Note: the PDK is modified. The flow below ran on IHP SG13G2 with a modified .lib file, in which the cells' delays, pin capacitances and power were randomly rescaled. The results are therefore not those of the original IHP SG13G2. The other PDK files (.lef, .gds, wire RC) are unchanged.

==> config.mk <==
export PLATFORM = ihp-sg13g2
export DESIGN_NAME = string_sequencer
export DESIGN_NICKNAME = d
export VERILOG_FILES = /design/src/rtl/string_sequencer.sv
export SDC_FILE = /design/constraint.sdc
export NUM_CORES = 1
export LEC_CHECK = 0
export BUFFER_PORTS_ARGS = -buffer_cell sg13g2_buf_2
export CORE_UTILIZATION = 58
export CTS_CLUSTER_SIZE = 5
export DETAILED_ROUTE_END_ITERATION = 10
export LIB_FILES = /design/modified/sg13g2_stdcell_typ_1p20V_25C.lib
export PLACE_DENSITY = 0.9
export SLEW_MARGIN = 5
export SYNTH_ARGS = -nofsm -noshare
export SYNTH_HDL_FRONTEND = slang
export SYNTH_SLANG_ARGS = --single-unit
==> constraint.sdc <==
create_clock -name clk -period 3.87 [get_ports clk]
set_input_delay 0.1935 -clock clk [delete_from_list [all_inputs] [get_ports clk]]
set_output_delay 0.1935 -clock clk [all_outputs]
set_load 0.05 [all_outputs]
==> src/rtl/string_sequencer.sv <==
// Pixel sequencer: pops one frame of GRB pixels from a FIFO and hands them
// to a serial LED string driver, followed by a blank/latch request.
module string_sequencer #(
    parameter int NUM_PIXELS   = 300,
    parameter int FIFO_LATENCY = 2
) (
    input  logic        clk,
    input  logic        rst_n,
    input  logic        frame_start,
    input  logic        fifo_empty,
    input  logic [23:0] fifo_data,
    output logic        fifo_rd_en,
    input  logic        string_ready,
    output logic        pixel_fifo_rd,
    output logic [23:0] pixel_data,
    output logic        pixel_data_valid,
    output logic        h_blank,
    output logic        frame_done,
    output logic        busy,
    output logic        underflow
);

    typedef enum logic [2:0] {
        IDLE,
        REQ,
        FETCH,
        WAIT_READY,
        BLANK,
        BLANK_WAIT
    } state_t;

    localparam logic [15:0] NUM_PIX = 16'(NUM_PIXELS);
    localparam logic [3:0]  LAT     = 4'(FIFO_LATENCY);

    state_t      state_q;
    logic [15:0] pix_cnt_q;
    logic [3:0]  lat_q;
    logic [23:0] pix_q;
    logic        valid_q;
    logic        uflow_q;
    logic        bw_first_q;
    logic        pop;

    // Strobes decode from the state register so an async reset clears them at once.
    assign pop              = (state_q == REQ) && string_ready && !fifo_empty;
    assign fifo_rd_en       = pop;
    assign pixel_fifo_rd    = pop;
    assign h_blank          = (state_q == BLANK) && string_ready;
    assign frame_done       = (state_q == BLANK_WAIT) && !bw_first_q
                              && string_ready;
    assign busy             = (state_q != IDLE);
    assign pixel_data       = pix_q;
    assign pixel_data_valid = valid_q;
    assign underflow        = uflow_q;

    always_ff @(posedge clk or negedge rst_n) begin
        if (!rst_n) begin
            state_q    <= IDLE;
            pix_cnt_q  <= 16'd0;
            lat_q      <= 4'd0;
            pix_q      <= 24'd0;
            valid_q    <= 1'b0;
            uflow_q    <= 1'b0;
            bw_first_q <= 1'b0;
        end else begin
            valid_q <= 1'b0;
            unique case (state_q)
                IDLE: begin
                    if (frame_start) begin
                        state_q   <= REQ;
                        pix_cnt_q <= 16'd0;
                        uflow_q   <= 1'b0;
                    end
                end
                REQ: begin
                    if (string_ready) begin
                        if (fifo_empty) begin
                            uflow_q <= 1'b1;
                        end else begin
                            state_q <= FETCH;
                            lat_q   <= 4'd1;
                        end
                    end
                end
                FETCH: begin
                    if (lat_q == LAT) begin
                        pix_q     <= fifo_data;
                        valid_q   <= 1'b1;
                        pix_cnt_q <= pix_cnt_q + 16'd1;
                        state_q   <= WAIT_READY;
                    end else begin
                        lat_q <= lat_q + 4'd1;
                    end
                end
                WAIT_READY: begin
                    if (string_ready) begin
                        state_q <= (pix_cnt_q < NUM_PIX) ? REQ : BLANK;
                    end
                end
                BLANK: begin
                    if (string_ready) begin
                        state_q    <= BLANK_WAIT;
                        bw_first_q <= 1'b1;
                    end
                end
                BLANK_WAIT: begin
                    bw_first_q <= 1'b0;
                    if (!bw_first_q && string_ready) begin
                        state_q <= IDLE;
                    end
                end
                default: state_q <= IDLE;
            endcase
        end
    end

endmodule

==> ihp-sg13g2_excerpts/config.mk <==
# From ihp-sg13g2/config.mk (excerpt)
# The design's config.mk overrides what is set with ?=.
export DONT_USE_CELLS += \
sg13g2_lgcp_1 \
sg13g2_sighold \
sg13g2_slgcp_1 \
sg13g2_dfrbp_2
export IO_PLACER_V ?= Metal2
export IO_PLACER_H ?= Metal3
export CORE_MARGIN ?= 17.5
export PLACE_DENSITY ?= 0.65
export MIN_ROUTING_LAYER    ?= Metal2
export MAX_ROUTING_LAYER    ?= Metal5
==> ihp-sg13g2_excerpts/tech.lef <==
# From ihp-sg13g2/lef/sg13g2_tech.lef (excerpt)
LAYER Metal2
  TYPE ROUTING ;
  DIRECTION VERTICAL ;
  PITCH 0.48 ;
  WIDTH 0.20 ;
END Metal2
LAYER Metal3
  TYPE ROUTING ;
  DIRECTION HORIZONTAL ;
  PITCH 0.42 ;
  WIDTH 0.20 ;
END Metal3
LAYER Metal4
  TYPE ROUTING ;
  DIRECTION VERTICAL ;
  PITCH 0.48 ;
  WIDTH 0.20 ;
END Metal4
LAYER Metal5
  TYPE ROUTING ;
  DIRECTION HORIZONTAL ;
  PITCH 0.42 ;
  WIDTH 0.20 ;
END Metal5
# From ihp-sg13g2/lef/sg13g2_stdcell.lef (excerpt)
SITE CoreSite
  CLASS CORE ;
  SIZE 0.48 BY 3.78 ;
END CoreSite
==> ihp-sg13g2_excerpts/setRC.tcl <==
# From ihp-sg13g2/setRC.tcl (excerpt)
# Resistance in kohm and capacitance in pF, per um of wire. Final timing uses extracted values instead.
set_layer_rc -layer Metal2 -resistance 2.53519E-03 -capacitance 1.69121E-04
set_layer_rc -layer Metal3 -resistance 1.54329E-03 -capacitance 1.82832E-04
set_layer_rc -layer Metal4 -resistance 6.31424E-04 -capacitance 1.66454E-04
set_layer_rc -layer Metal5 -resistance 6.84051E-04 -capacitance 8.57431E-05
set_wire_rc -signal -resistance 2.07259E-03 -capacitance 1.73072E-04
set_wire_rc -clock -resistance 2.48603E-03 -capacitance 1.44812E-04
==> ihp-sg13g2_excerpts/modified/cells.lib <==
/* Modified .lib (not the original IHP SG13G2 values) */
/* An excerpt, not the whole library; the values are the modified ones that the flow read. It holds,
   for a selection of cell families, the type with the most instances after synthesis of the first
   run. It also covers part of the worst setup path after layout of the first run. Delay tables are
   given for some arcs of that path, cut to the rows and columns near its slews and loads. Of an
   arc's conditions, only those that set its delay on the path are kept. Further tables are
   examples, with their first few index points only. Other cells, attributes and tables are omitted.
   */
/* /design/modified/sg13g2_stdcell_typ_1p20V_25C.lib (modified) */
library (sg13g2_stdcell_typ_1p20V_25C) {
  delay_model : table_lookup;
  capacitive_load_unit (1,pf);
  leakage_power_unit : "1pW";
  time_unit : "1ns";
  voltage_unit : "1V";
  nom_voltage : 1.2;
  power_lut_template (POWER_7x7ds1) {
    variable_1 : input_transition_time;
    variable_2 : total_output_net_capacitance;
  }
  lu_table_template (TIMING_DELAY_7x7ds1) {
    variable_1 : input_net_transition;
    variable_2 : total_output_net_capacitance;
  }
  power_lut_template (passive_POWER_7x1ds1) {
    variable_1 : input_transition_time;
  }
  cell (sg13g2_a21oi_1) {
    area : 9.072;
    cell_leakage_power : 271.31;
    pin (Y) {
      direction : "output";
      function : "!((A1*A2)+B1)";
      max_capacitance : 0.3;
      timing () {
        related_pin : "A1";
        timing_sense : negative_unate;
        timing_type : combinational;
        cell_rise (TIMING_DELAY_7x7ds1) {
          index_1 ("0.0186, 0.0966, 0.174");
          index_2 ("0.001, 0.0234, 0.039");
          values ( \
            "0.041281, 0.157259, 0.236488", \
            "0.0639301, 0.185823, 0.265425", \
            "0.0763282, 0.209838, 0.290453" \
          );
        }
      }
    }
    pin (A1) {
      direction : "input";
      capacitance : 0.00232072;
      rise_capacitance : 0.00229916;
      fall_capacitance : 0.00234228;
    }
    pin (A2) {
      direction : "input";
      capacitance : 0.00234811;
      rise_capacitance : 0.00238378;
      fall_capacitance : 0.00231243;
    }
    pin (B1) {
      direction : "input";
      capacitance : 0.00221628;
      rise_capacitance : 0.00227058;
      fall_capacitance : 0.002162;
    }
  }
  cell (sg13g2_and2_1) {
    area : 9.072;
    cell_leakage_power : 177.517;
    pin (X) {
      direction : "output";
      function : "(A*B)";
      max_capacitance : 0.3;
      timing () {
        related_pin : "A";
        timing_sense : positive_unate;
        timing_type : combinational;
        cell_rise (TIMING_DELAY_7x7ds1) {
          index_1 ("0.0186, 0.0966, 0.174");
          index_2 ("0.001, 0.0234");
          values ( \
            "0.0914905, 0.186413", \
            "0.135912, 0.232178", \
            "0.165063, 0.262469" \
          );
        }
      }
    }
    pin (A) {
      direction : "input";
      capacitance : 0.00241543;
      rise_capacitance : 0.00241715;
      fall_capacitance : 0.0024137;
    }
    pin (B) {
      direction : "input";
      capacitance : 0.00240931;
      rise_capacitance : 0.00246002;
      fall_capacitance : 0.0023586;
    }
  }
  cell (sg13g2_buf_1) {
    area : 7.2576;
    pin (X) {
      direction : "output";
      function : "A";
      max_capacitance : 0.3;
      timing () {
        related_pin : "A";
        timing_sense : positive_unate;
        timing_type : combinational;
        cell_rise (TIMING_DELAY_7x7ds1) {
          index_1 ("0.0966, 0.174, 0.3294, 0.6408");
          index_2 ("0.039, 0.0648");
          values ( \
            "0.285455, 0.391741", \
            "0.317228, 0.423693", \
            "0.364355, 0.47034", \
            "0.432333, 0.538183" \
          );
        }
      }
    }
    pin (A) {
      direction : "input";
      capacitance : 0.0024671;
      rise_capacitance : 0.00249908;
      fall_capacitance : 0.00243511;
    }
  }
  cell (sg13g2_buf_8) {
    area : 23.5872;
    cell_leakage_power : 1059.82;
    pin (X) {
      direction : "output";
      function : "A";
      max_capacitance : 2.4;
    }
    pin (A) {
      direction : "input";
      capacitance : 0.0093367;
      rise_capacitance : 0.00949265;
      fall_capacitance : 0.00918076;
    }
  }
  cell (sg13g2_dfrbpq_1) {
    area : 48.9888;
    cell_leakage_power : 811.72;
    pin (Q) {
      direction : "output";
      function : "IQ";
      max_capacitance : 0.3;
      timing () {
        related_pin : "CLK";
        timing_sense : non_unate;
        timing_type : rising_edge;
        cell_fall (TIMING_DELAY_7x7ds1) {
          index_1 ("0.0186, 0.0966, 0.174");
          index_2 ("0.001, 0.0234");
          values ( \
            "0.154285, 0.209118", \
            "0.191894, 0.246853", \
            "0.217177, 0.272107" \
          );
        }
      }
    }
    pin (CLK) {
      direction : "input";
      capacitance : 0.00210496;
      rise_capacitance : 0.00225671;
      fall_capacitance : 0.00192791;
      internal_power () {
        rise_power (passive_POWER_7x1ds1) {
          index_1 ("0.0186, 0.0966");
          values ( \
            "0.00883744, 0.0085284" \
          );
        }
      }
    }
    pin (D) {
      direction : "input";
      capacitance : 0.00107891;
      rise_capacitance : 0.00107124;
      fall_capacitance : 0.00108659;
    }
    pin (RESET_B) {
      direction : "input";
      capacitance : 0.00386586;
      rise_capacitance : 0.00387341;
      fall_capacitance : 0.00385957;
    }
    ff (IQ,IQN) {
      clear : "RESET_B'";
      clocked_on : "CLK";
      next_state : "D";
    }
  }
  cell (sg13g2_inv_1) {
    area : 5.4432;
    cell_leakage_power : 100.805;
    pin (Y) {
      direction : "output";
      function : "!(A)";
      max_capacitance : 0.3;
      timing () {
        related_pin : "A";
        timing_sense : negative_unate;
        timing_type : combinational;
        cell_rise (TIMING_DELAY_7x7ds1) {
          index_1 ("0.0186, 0.0966, 0.174");
          index_2 ("0.001, 0.0234");
          values ( \
            "0.027968, 0.11546", \
            "0.0541734, 0.173235", \
            "0.0672646, 0.219001" \
          );
        }
      }
    }
    pin (A) {
      direction : "input";
      capacitance : 0.00212191;
      rise_capacitance : 0.00216021;
      fall_capacitance : 0.00208363;
    }
  }
  cell (sg13g2_mux2_1) {
    area : 18.144;
    cell_leakage_power : 268.51;
    pin (X) {
      direction : "output";
      function : "(!S*A0)+(S*A1)";
      max_capacitance : 0.3;
      timing () {
        related_pin : "S";
        timing_sense : negative_unate;
        timing_type : combinational;
        when : "(A0 * !A1)";
        cell_fall (TIMING_DELAY_7x7ds1) {
          index_1 ("0.174, 0.3294, 0.6408");
          index_2 ("0.001, 0.0234");
          values ( \
            "0.228054, 0.305801", \
            "0.264063, 0.34192", \
            "0.316732, 0.394618" \
          );
        }
      }
      internal_power () {
        related_pin : "S";
        rise_power (POWER_7x7ds1) {
          index_1 ("0.0186, 0.0966");
          index_2 ("0.001, 0.0234");
          values ( \
            "0.00662604, 0.00690388", \
            "0.00655936, 0.00682311" \
          );
        }
      }
    }
    pin (A0) {
      direction : "input";
      capacitance : 0.00236347;
      rise_capacitance : 0.00239956;
      fall_capacitance : 0.00232737;
    }
    pin (A1) {
      direction : "input";
      capacitance : 0.00245192;
      rise_capacitance : 0.00248787;
      fall_capacitance : 0.00241597;
    }
    pin (S) {
      direction : "input";
      capacitance : 0.00429276;
      rise_capacitance : 0.0043321;
      fall_capacitance : 0.00425343;
    }
  }
  cell (sg13g2_nand2_1) {
    area : 7.2576;
    cell_leakage_power : 125.118;
    pin (Y) {
      direction : "output";
      function : "!(A*B)";
      max_capacitance : 0.3;
    }
    pin (A) {
      direction : "input";
      capacitance : 0.00225103;
      rise_capacitance : 0.00228356;
      fall_capacitance : 0.00221849;
    }
    pin (B) {
      direction : "input";
      capacitance : 0.00232293;
      rise_capacitance : 0.0024149;
      fall_capacitance : 0.00223096;
    }
  }
  cell (sg13g2_nand2b_1) {
    area : 9.072;
    pin (Y) {
      direction : "output";
      function : "!(!A_N*B)";
      max_capacitance : 0.3;
      timing () {
        related_pin : "A_N";
        timing_sense : positive_unate;
        timing_type : combinational;
        cell_fall (TIMING_DELAY_7x7ds1) {
          index_1 ("0.0186, 0.0966");
          index_2 ("0.001, 0.0234");
          values ( \
            "0.10212, 0.258658", \
            "0.154619, 0.312124" \
          );
        }
      }
    }
    pin (A_N) {
      direction : "input";
      capacitance : 0.0017489;
      rise_capacitance : 0.00177224;
      fall_capacitance : 0.00172556;
    }
    pin (B) {
      direction : "input";
      capacitance : 0.00235979;
      rise_capacitance : 0.00245209;
      fall_capacitance : 0.00226749;
    }
  }
  cell (sg13g2_nor2_1) {
    area : 7.2576;
    cell_leakage_power : 120.239;
    pin (Y) {
      direction : "output";
      function : "!(A+B)";
      max_capacitance : 0.3;
      timing () {
        related_pin : "B";
        timing_sense : negative_unate;
        timing_type : combinational;
        cell_rise (TIMING_DELAY_7x7ds1) {
          index_1 ("0.0966, 0.174");
          index_2 ("0.0234, 0.039, 0.0648");
          values ( \
            "0.213347, 0.30805, 0.464266", \
            "0.248271, 0.344325, 0.500467" \
          );
        }
      }
    }
    pin (A) {
      direction : "input";
      capacitance : 0.0022501;
      rise_capacitance : 0.00222901;
      fall_capacitance : 0.00227119;
    }
    pin (B) {
      direction : "input";
      capacitance : 0.0021601;
      rise_capacitance : 0.00221465;
      fall_capacitance : 0.00210555;
    }
  }
  cell (sg13g2_o21ai_1) {
    area : 9.072;
    cell_leakage_power : 239.35;
    pin (Y) {
      direction : "output";
      function : "!((A1+A2)*B1)";
      max_capacitance : 0.3;
      timing () {
        related_pin : "A1";
        timing_sense : negative_unate;
        timing_type : combinational;
        cell_rise (TIMING_DELAY_7x7ds1) {
          index_1 ("0.0186, 0.0966");
          index_2 ("0.001, 0.0234, 0.039");
          values ( \
            "0.0882308, 0.295188, 0.436899", \
            "0.12586, 0.337962, 0.480047" \
          );
        }
      }
      internal_power () {
        related_pin : "B1";
        rise_power (POWER_7x7ds1) {
          index_1 ("0.0186, 0.0966, 0.174");
          index_2 ("0.001, 0.0234");
          values ( \
            "0.000966638, 0.00125977", \
            "0.000879099, 0.00112505", \
            "0.000963732, 0.00104248" \
          );
        }
      }
    }
    pin (A1) {
      direction : "input";
      capacitance : 0.00320297;
      rise_capacitance : 0.00329097;
      fall_capacitance : 0.00311497;
    }
    pin (A2) {
      direction : "input";
      capacitance : 0.00317357;
      rise_capacitance : 0.00335116;
      fall_capacitance : 0.00299598;
    }
    pin (B1) {
      direction : "input";
      capacitance : 0.00304915;
      rise_capacitance : 0.00313464;
      fall_capacitance : 0.00296366;
    }
  }
  cell (sg13g2_or2_1) {
    area : 9.072;
    pin (X) {
      direction : "output";
      function : "(A+B)";
      max_capacitance : 0.3;
      timing () {
        related_pin : "B";
        timing_sense : positive_unate;
        timing_type : combinational;
        cell_fall (TIMING_DELAY_7x7ds1) {
          index_1 ("0.0966, 0.174");
          index_2 ("0.001, 0.0234, 0.039");
          values ( \
            "0.182864, 0.284613, 0.340693", \
            "0.218, 0.322096, 0.378538" \
          );
        }
      }
    }
    pin (A) {
      direction : "input";
      capacitance : 0.001975;
      rise_capacitance : 0.00196744;
      fall_capacitance : 0.00198255;
    }
    pin (B) {
      direction : "input";
      capacitance : 0.0018377;
      rise_capacitance : 0.00187917;
      fall_capacitance : 0.00179622;
    }
  }
  cell (sg13g2_or3_1) {
    area : 12.7008;
    cell_leakage_power : 202.392;
    pin (X) {
      direction : "output";
      function : "(A+B+C)";
      max_capacitance : 0.3;
    }
    pin (A) {
      direction : "input";
      capacitance : 0.00207538;
      rise_capacitance : 0.00208385;
      fall_capacitance : 0.00206693;
    }
    pin (B) {
      direction : "input";
      capacitance : 0.0020221;
      rise_capacitance : 0.0020515;
      fall_capacitance : 0.0019927;
    }
    pin (C) {
      direction : "input";
      capacitance : 0.00192246;
      rise_capacitance : 0.00199951;
      fall_capacitance : 0.00184542;
    }
  }
  cell (sg13g2_xor2_1) {
    area : 14.5152;
    cell_leakage_power : 229.173;
    pin (X) {
      direction : "output";
      function : "(A^B)";
      max_capacitance : 0.3;
      timing () {
        related_pin : "A";
        timing_sense : non_unate;
        timing_type : combinational;
        cell_rise (TIMING_DELAY_7x7ds1) {
          index_1 ("0.0186, 0.0966, 0.174");
          index_2 ("0.001, 0.0234, 0.039");
          values ( \
            "0.0886766, 0.287907, 0.42436", \
            "0.131883, 0.337888, 0.474785", \
            "0.158324, 0.379961, 0.518004" \
          );
        }
      }
    }
    pin (A) {
      direction : "input";
      capacitance : 0.0053431;
      rise_capacitance : 0.00540669;
      fall_capacitance : 0.0052795;
    }
    pin (B) {
      direction : "input";
      capacitance : 0.00477612;
      rise_capacitance : 0.0048516;
      fall_capacitance : 0.00470064;
    }
  }
}
# results with the modified .lib
; Yosys cells after proc, flatten, opt, wreduce, memory -nomap -nowiden
; Index checks and enable logic that the tools add are counted.
[word_totals]
register_bits = 50
inputBits = 29
out_inout_bits = 31
word_cells = 69
[classes]
add_sub_neg = 2
magnitude_cmp = 1
eq_ne = 15
mux = 24
reduce_logical = 20
[ops]
columns = cell, n
row1 = 16-bit two-way mux, 2
row2 = 16-bit case mux with 2 select lines, 1
row3 = 3-bit two-way mux, 8
row4 = 3-bit case mux with 6 select lines, 1
row5 = 16-bit by 1-bit adder with 16-bit output (second input constant), 1
row6 = 16-bit by 9-bit < comparator with 1-bit output (second input constant), 1
row7 = 2-bit inequality test (second input constant), 8
row8 = 4-bit two-way mux, 3
row9 = 4-bit case mux with 2 select lines, 1
row10 = 4-bit AND reduction, 2
row11 = 2-bit nonzero test, 4
row12 = 7-bit AND reduction, 1
row13 = 3-bit by 2-bit == test with 1-bit output (second input constant), 2
row14 = 3-bit == test (second input constant), 2
row15 = 1-bit logical AND, 6
row16 = 1-bit two-way mux, 6
row17 = 4-bit by 1-bit adder with 4-bit output (second input constant), 1
row18 = 4-bit by 2-bit == test with 1-bit output (second input constant), 1
row19 = 1-bit case mux with 2 select lines, 2
row20 = 2-bit AND reduction, 2
row21 = 3-bit by 1-bit == test with 1-bit output (second input constant), 1
row22 = 3-bit logical NOT, 1
row23 = 3-bit AND reduction, 1
row24 = 3-bit nonzero test, 1
row25 = 2 further kinds, 3

; Depth between registers and ports, before layout
; Gate-level depths: netlist of the first run.
[depth]
depth_word = 4
mapped_depth = 8
depth_no_buf = 5

; Worst setup path after synthesis of the first run
; Ideal clock, no wire load.
[synth_path]
path_type = flip-flop to output port
start = reg state_q[0]
end = out pixel_fifo_rd
t_arrival_ns = 1.706
required_ns = 3.677
path_slack_ns = 1.970
stages_incl_launch_ff = 5
n_path_buf = 2
cell_sequence = dfrbpq_1 buf_8 nand3b_1 nor3_1 buf_1
[synth_via]
elab_chain_cells = 3
[synth_lines]
columns = element, line
row1 = from (decl), 35  ; state_t state_q;
row2 = from (signal assigned), 97  ; state_q <= (pix_cnt_q < NUM_PIX) ? REQ : BLANK;
row3 = 3-bit by 1-bit == test with 1-bit output, 45  ; assign pop = (state_q == REQ) && string_ready && !fifo_empty;
row4 = 1-bit logical AND (2 in a row), 45
row5 = to (decl), 14  ; output logic pixel_fifo_rd,
; Every way passes these cells.

; Worst setup path in the final report of the first run
[layout_path]
start = reg lat_q[0]
end = reg pix_q[0], in the netlist pixel_data[0]
[layout_via]
elab_chain_cells = 2
[layout_lines]
columns = element, line
row1 = from (decl), 37  ; logic [3:0] lat_q;
row2 = from (signal assigned), 92  ; lat_q <= lat_q + 4'd1;
row3 = 4-bit by 2-bit == test with 1-bit output, 86  ; if (lat_q == LAT) begin
row4 = 2-bit AND reduction (no source line), -
row5 = to (signal assigned), 87  ; pix_q <= fifo_data;
row6 = to (decl), 38  ; logic [23:0] pix_q;
; Every way passes these cells.
; A chain may end at the register's enable or synchronous reset.

; The excerpt's cells in the synthesized netlist of the first run
[synth_cell_usage]
columns = cell_type, n, total_area_um2
row1 = dfrbpq_1, 50, 2449.4
row2 = o21ai_1, 27, 244.9
row3 = mux2_1, 25, 453.6
row4 = a21oi_1, 18, 163.3
row5 = nor2_1, 17, 123.4
row6 = nand2_1, 16, 116.1
row7 = nand2b_1, 7, 63.5
row8 = inv_1, 7, 38.1
row9 = or3_1, 6, 76.2
row10 = buf_8, 4, 94.3
row11 = or2_1, 4, 36.3
row12 = xor2_1, 3, 43.5
row13 = and2_1, 3, 27.2
row14 = buf_1, 2, 14.5
row15 = other types (14), 43, 464.3
row16 = total, 232, 4408.8

; Slew, load and delay along the final worst setup path of the first run
; With extracted wires. A load is pins plus wire; the timer also models wire resistance, so a delay can differ from the table's value at that load.
[layout_launch]
path_type = flip-flop to flip-flop
launch_clock_arrival_ns = 0.3630
[layout_path_arcs]
columns = cell_type, arc, edges, wire_delay_in_ns, in_slew_ns, load_pF, arc_delay_ns
row1 = dfrbpq_1, CLK->Q, rise->fall, 0.0000, 0.0621, 0.0164, 0.2129
row2 = nand2b_1, A_N->Y, fall->fall, 0.0001, 0.0583, 0.0126, 0.2104
row3 = or2_1, B->X, fall->fall, 0.0001, 0.1438, 0.0215, 0.2985
row4 = nor2_1, B->Y, fall->rise, 0.0002, 0.1316, 0.0367, 0.3100
row5 = buf_1, A->X, rise->rise, 0.0008, 0.3301, 0.0447, 0.3877
row6 = buf_1, A->X, rise->rise, 0.0004, 0.2781, 0.0442, 0.3699
row7 = mux2_1, S->X, rise->fall, 0.0008, 0.2751, 0.0062, 0.2695
[layout_capture]
t_arrival_ns = 2.4245
required_ns = 4.1236
path_slack_ns = 1.6991

# results with the modified .lib
==> results of run 1 <==
-- final cells by class --
class | count | area [µm²]
clock buffers | 9 | 131
clock inverters | 6 | 32.7
fillers | 313 | 2160
inverters | 7 | 38.1
multi-input cells | 163 | 1740
flip-flops and latches | 50 | 2450
repair buffers | 78 | 673
-- how the worst min path moves through the flow --
stage | startpoint | endpoint | slack (ps) | depth (start not counted)
floorplan | pix_cnt_q[0]$_DFFE_PN0P_ | pix_cnt_q[0]$_DFFE_PN0P_ | 270 | 1
global placement | underflow$_DFFE_PN0P_ | underflow$_DFFE_PN0P_ | 300 | 2
detailed placement | pix_cnt_q[0]$_DFFE_PN0P_ | pix_cnt_q[0]$_DFFE_PN0P_ | 300 | 1
CTS | fifo_data[12] | pixel_data[12]$_DFFE_PN0P_ | 40 | 2
global route | rst_n | pixel_data[20]$_DFFE_PN0P_ | 20 | 1
finish | rst_n | pixel_data[20]$_DFFE_PN0P_ | 50 | 1
-- power by group through the flow --
stage	Sequential [µW]	Combinational, µW	Clock, µW
6_report	757	453	164
5_1_grt	766	483	190
4_1_cts	756	455	169
3_5_place_dp	768	451	0
3_3_place_gp	763	438	0
2_1_floorplan	928	166	0
-- per-stage QoR --
stage               hold slack (ps)  std cells  cell area, µm²
global placement                296        298            4900
floorplan                       273        232            4410
global route                   16.6        313            5070
finish                         52.2        313            5070
CTS                            41.0        313            5070
detailed placement              302        298            4900
-- Yosys cell counts --
library cell,n
nor3_1,9
inv_1,7
xor2_1,3
buf_4,3
or4_1,1
a22oi_1,4
o21ai_1,27
dfrbpq_1,50
a21oi_1,18
mux2_1,25
nor4_1,2
nand2_1,16
and2_1,3
nor3_2,1
nand3_1,5
nand4_1,7
and4_1,1
buf_2,3
or3_1,6
nor2_1,17
nand2b_1,7
a21o_1,2
nor2_2,1
nand3b_1,2
buf_1,2
or2_1,4
nor2b_1,2
buf_8,4
-- metal layers --
layer | vias to the layer above | wire length (µm)
Metal5 | - | 11
Metal4 | 4 | 123
Metal3 | 37 | 3750
Metal1 | 1017 | -
Metal2 | 904 | 3960
-- logic make-up (layout without fill, tap and decap cells) --
kind of cell	after synthesis	in the layout	synth area share, %
flops	50	50	55.6
buf+inv	19	100	4.94
compound gates	51	51	10.8
xor+xnor	3	3	0.988
mux	25	25	10.3
simple gates	84	84	17.4
-- cell usage in the layout, fill, tap and decap left out, drive strengths merged --
cell type  count
and2           3
or2            4
nor2          18
nor4           2
inv           13
or4            1
nand3b         2
nand3          5
nand2         16
mux2          25
nand4          7
or3            6
and4           1
nor3          10
a22oi          4
xor2           3
buf           87
o21ai         27
nand2b         7
nor2b          2
dfrbpq        50
a21o           2
a21oi         18
-- state kept, by name, indices dropped and copies added (netlist names) --
register and flops:
lat_q 4, pixel_data_valid 1, underflow 1, pix_cnt_q 16, pixel_data 24, state_q 3, bw_first_q 1
-- worst reg2reg max path: cells and delay by family, from the launching register on --
family / cells / stage delay (ps)
mux: 1 / 270
flops: 1 / 210
buf+inv: 2 / 760
simple gates: 3 / 820
==> results.toml, run 1 <==
[cts]
postCtsHoldBufs = 0
cts_tree = "built"
cts.sinks = 50
postCtsSetupBuffers = 0
cts.repair.resized = 0
clk_pin_slew_ps = 70
cts-buffers-inserted = 9
clock-root-buffer = "buf_4"
clk_latency_ps = 370
htreeDepth = 3
clock_path_buffers = 2

[synthesis]
ys_ff_latch = 50
synthTopCellsByArea = "dfrbpq_1 56%, mux2_1 10%, o21ai_1 5.6%"
yosys_warnings = 1
yosys.area.top_type_share_pct = 55.6
synth_area_leader_cell = "dfrbpq_1"
postSynthAreaPerCell_um2 = 19.0
postSynthNetCount = 261
synth_cell_types = 28
syn_inst = 232
seq_area_frac_synth_pct = 55.6
syn-cell-area_um2 = 4410

[finish]
drive_gt1_share_pct = 22.4
synthToLayoutAreaGrowth_pct = 14.9
final_util_pct = 70.1
finalNetCount = 338
antenna_cells = 0

[power_and_ir_drop]
p_seq_share_pct = 55.1
combPwrFrac_pct = 32.9
p_leak_uw = 0.311
p_clk_share_pct = 12.0
internal_power_uw = 896
ir_drop_mv = 2.83
powerDensity_nw_per_um2 = 271
p_switching_uw = 477
total_power_uw = 1370
p_sw_share_pct = 34.7

[drt]
first_pass_iters = 4
dr_total_vias = 1962
routedWlPerCell_um = 25.1
drt_wl_total_um = 7840
ant_nets = 0
drc = 0
via_per_inst = 6.27
drtIter0Drc = 121

[setup_path]
critPathSlowestCell = "buf_1"
r2r_slack_ps = 1700
path_max_fanout = 8
path_depth = 6
crit_buf_inv = 2
max_stage_delay_ps = 390
start_kind = "register"
worstPathRequired_ps = 4120
path_common_cell = "buf_1"
reg2reg_depth = 6
cp-end-kind = "register"
path_class = "reg2reg"
r2r_end = "pixel_data[0]$_DFFE_PN0P_"
cp_data_arrival_time_ps = 2420
critPathTopFamily = "simple AND/OR/NAND/NOR gates"
cp_cell_sequence = "nand2b_1, or2_1, nor2_1, buf_1, buf_1, mux2_1"
cp-endpoint = "pixel_data[0]$_DFFE_PN0P_"
cp-startpoint = "lat_q[0]$_DFFE_PN0P_"
r2r-start = "lat_q[0]$_DFFE_PN0P_"

[floorplan]
die_h_um = 122
rows = 22
die_w_um = 122
coreArea_um2 = 7220
taps = 0
io_pins = 60
die_area_um2 = 14900
start_util_pct = 61.0

[global_routing]
grt_use_metal3_pct = 11.9
grt_use_total_pct = 7.41
metal4_usage_pct = 0.0640
grt_util_metal2_pct = 18.4
grt_max_degree = 9
antenna_found_initial = 0
top_usage_layer = "Metal2"
grt_pass1_wl_um = 12300
grt_pass1_vias = 1968
globalRouteOverflowTotal = 0

[run]
maxCapViolCount = 0

[timing]
period_minus_slack_ps = 2170
finalCritPeriodShare_pct = 56.1
drv_fanout = 0
drv_slew = 0
fin_skew_ps = 8.20
fin_setup_tns_ps = 0
maxSlewHeadroom_pct = 86.8
fin_ws_ps = 1700
setup_viol = 0
finalHoldViolCount = 0
rsz0062_at_grt = "no"
max_freq_mhz = 461
worstMarginPinSlew_ps = 330

[hold_path]
hold_path.class = "in2async"

[placement]
pre_cts_ws_ps = 1660
gp_congestion = 0.490
port-buffer-count = 59
dp_hpwl_um = 6150

[run_status]
outcome = "finished clean"
Note: power is estimated with default switching activity, not from simulation.
==> run 2, diff against run 1 <==
Settings changed: CORE_UTILIZATION 58 to 54, PLACE_DENSITY 0.9 to 0.85.
Clock period 3.87 ns to 2.25 ns, I/O delays scaled along.
# results with the modified .lib
==> run 2 against run 1 <==
Register-to-register slack got worse by 1400 ps. Critical path depth decreased by 1. Power increased by 75%. Combinational power increased by 78%. Highest routed layer unchanged. Non-clock buffer count increased by 25. Largest cell class unchanged. Fmax increased by 12%. Clock skew increased by 2.0 ps. Worst setup slack got worse by 1400 ps. Via count increased by 6.6%. Die area increased by 5.3%. First-iteration DRC count increased by 62%.
==> results.toml, run 2 (synthesis gave the netlist of run 1 again) <==
[floorplan]
rows = 23
die_w_um = 125
start_util_pct = 56.5
die_h_um = 125
die_area_um2 = 15700
coreArea_um2 = 7800
taps = 0
io_pins = 60

[finish]
finalNetCount = 363
final_cell_mix = "59 x buf_2, 50 x dfrbpq_1, 27 x o21ai_1"
mostFrequentLayoutCell = "buf_2"
design_area_um2 = 5470
synthToLayoutAreaGrowth_pct = 24.2
fill_cells = 328
largest_register_ffs = 24
antenna_cells = 0
drive_gt1_share_pct = 20.7

[timing]
finalHoldViolCount = 0
finalCritPeriodShare_pct = 86.3
fin_setup_tns_ps = 0
rsz0062_at_grt = "no"
worstMarginPinSlew_ps = 427
max_freq_mhz = 515
period_minus_slack_ps = 1940
maxSlewHeadroom_pct = 83.0
drv_slew = 0
hold_ws_ps = 66.2
fin_skew_ps = 10.2
setup_viol = 0
drv_fanout = 0

[cts]
cts_tree = "built"
htreeDepth = 3
cts.sinks = 50
clock-root-buffer = "buf_4"
postCtsSetupBuffers = 0
cts-buffers-inserted = 9
clock_path_buffers = 2
clk_latency_ps = 360
clk_pin_slew_ps = 60

[run_status]
outcome = "finished clean"

[run]
maxCapViolCount = 0

[placement]
place_area_um2 = 4900
port-buffer-count = 59
dp_hpwl_um = 6050
gp_congestion = 0.492

[global_routing]
antenna_found_initial = 0
grt_max_degree = 9
globalRouteOverflowTotal = 0
grt_pass1_wl_um = 13800
grt_use_total_pct = 7.90
grt_pass1_vias = 2079

[drt]
via_per_inst = 6.19
first_pass_iters = 4
drtIter0Drc = 196
ant_nets = 0
drc = 0
routedWlPerCell_um = 26.3
dr_total_vias = 2091
drt_wl_total_um = 8880

[power_and_ir_drop]
p_leak_uw = 0.347
ir_drop_mv = 3.05
powerDensity_nw_per_um2 = 440

[hold_path]
min_path_cells = 3
hold_path.class = "in2reg"

[setup_path]
path_max_fanout = 8
reg2reg_depth = 5
start_kind = "register"
cp_data_arrival_time_ps = 2180
worstPathRequired_ps = 2490
cp-end-kind = "register"
path_class = "reg2reg"
run 2: metal layers:
layer   wire length [µm]  GRT usage, %
Metal2              4590          21.2
Metal3              3970          11.6
Metal4               300        0.0304
Metal5                14             0
run 2: power by group:
group	internal, µW	switching (µW)
clock network	113	173
registers	1210	102
logic	230	575
run 2: worst max-delay path: stages, from the launching register on:
cell and delay [ps]:
dfrbpq_1 220, nand2b_1 210, or2_1 300, nor2_1 380
buf_1 430, mux2_1 280
run 2: cell type report:
class / instances / area (µm²) / share of cell area [%]
Timing Repair Buffer: 103 / 1080 / 19.8
Clock inverter: 6 / 32.7 / 0.597
Sequential cell: 50 / 2450 / 44.7
Multi-Input combinational cell: 163 / 1740 / 31.8
Clock buffer: 9 / 131 / 2.39
Inverter: 7 / 38.1 / 0.696
run 2: stage by stage:
step                      setup WS [ps]  total power, µW  utilization (%)  std cells
final                               308             2410             70.1        338
after global routing                129             2520             70.1        338
after CTS                           384             2390             70.1        338
after detailed placement            397             2090             62.8        298
after global placement              547             2070             62.8        298
after floorplan                     431             1880                -        232
run 2: what timing repair did:
item / in CTS / in global routing
hold buffers: 25 / 0
resized for setup: 0 / 0
hold endpoints to repair: 25 / 0
run 2: worst paths after layout:
path | startpoint | to | slack [ps]
max reg2reg | lat_q[0]$_DFFE_PN0P_ | pixel_data[4]$_DFFE_PN0P_ | 310
min | fifo_empty | lat_q[2]$_DFFE_PN0P_ | 70
min in group asynchronous | rst_n | pix_cnt_q[8]$_DFFE_PN0P_ | 520
max in group asynchronous | rst_n | pixel_data[3]$_DFFE_PN0P_ | 960
min reg2reg | pix_cnt_q[3]$_DFFE_PN0P_ | pix_cnt_q[3]$_DFFE_PN0P_ | 320
max | lat_q[0]$_DFFE_PN0P_ | pixel_data[4]$_DFFE_PN0P_ | 310
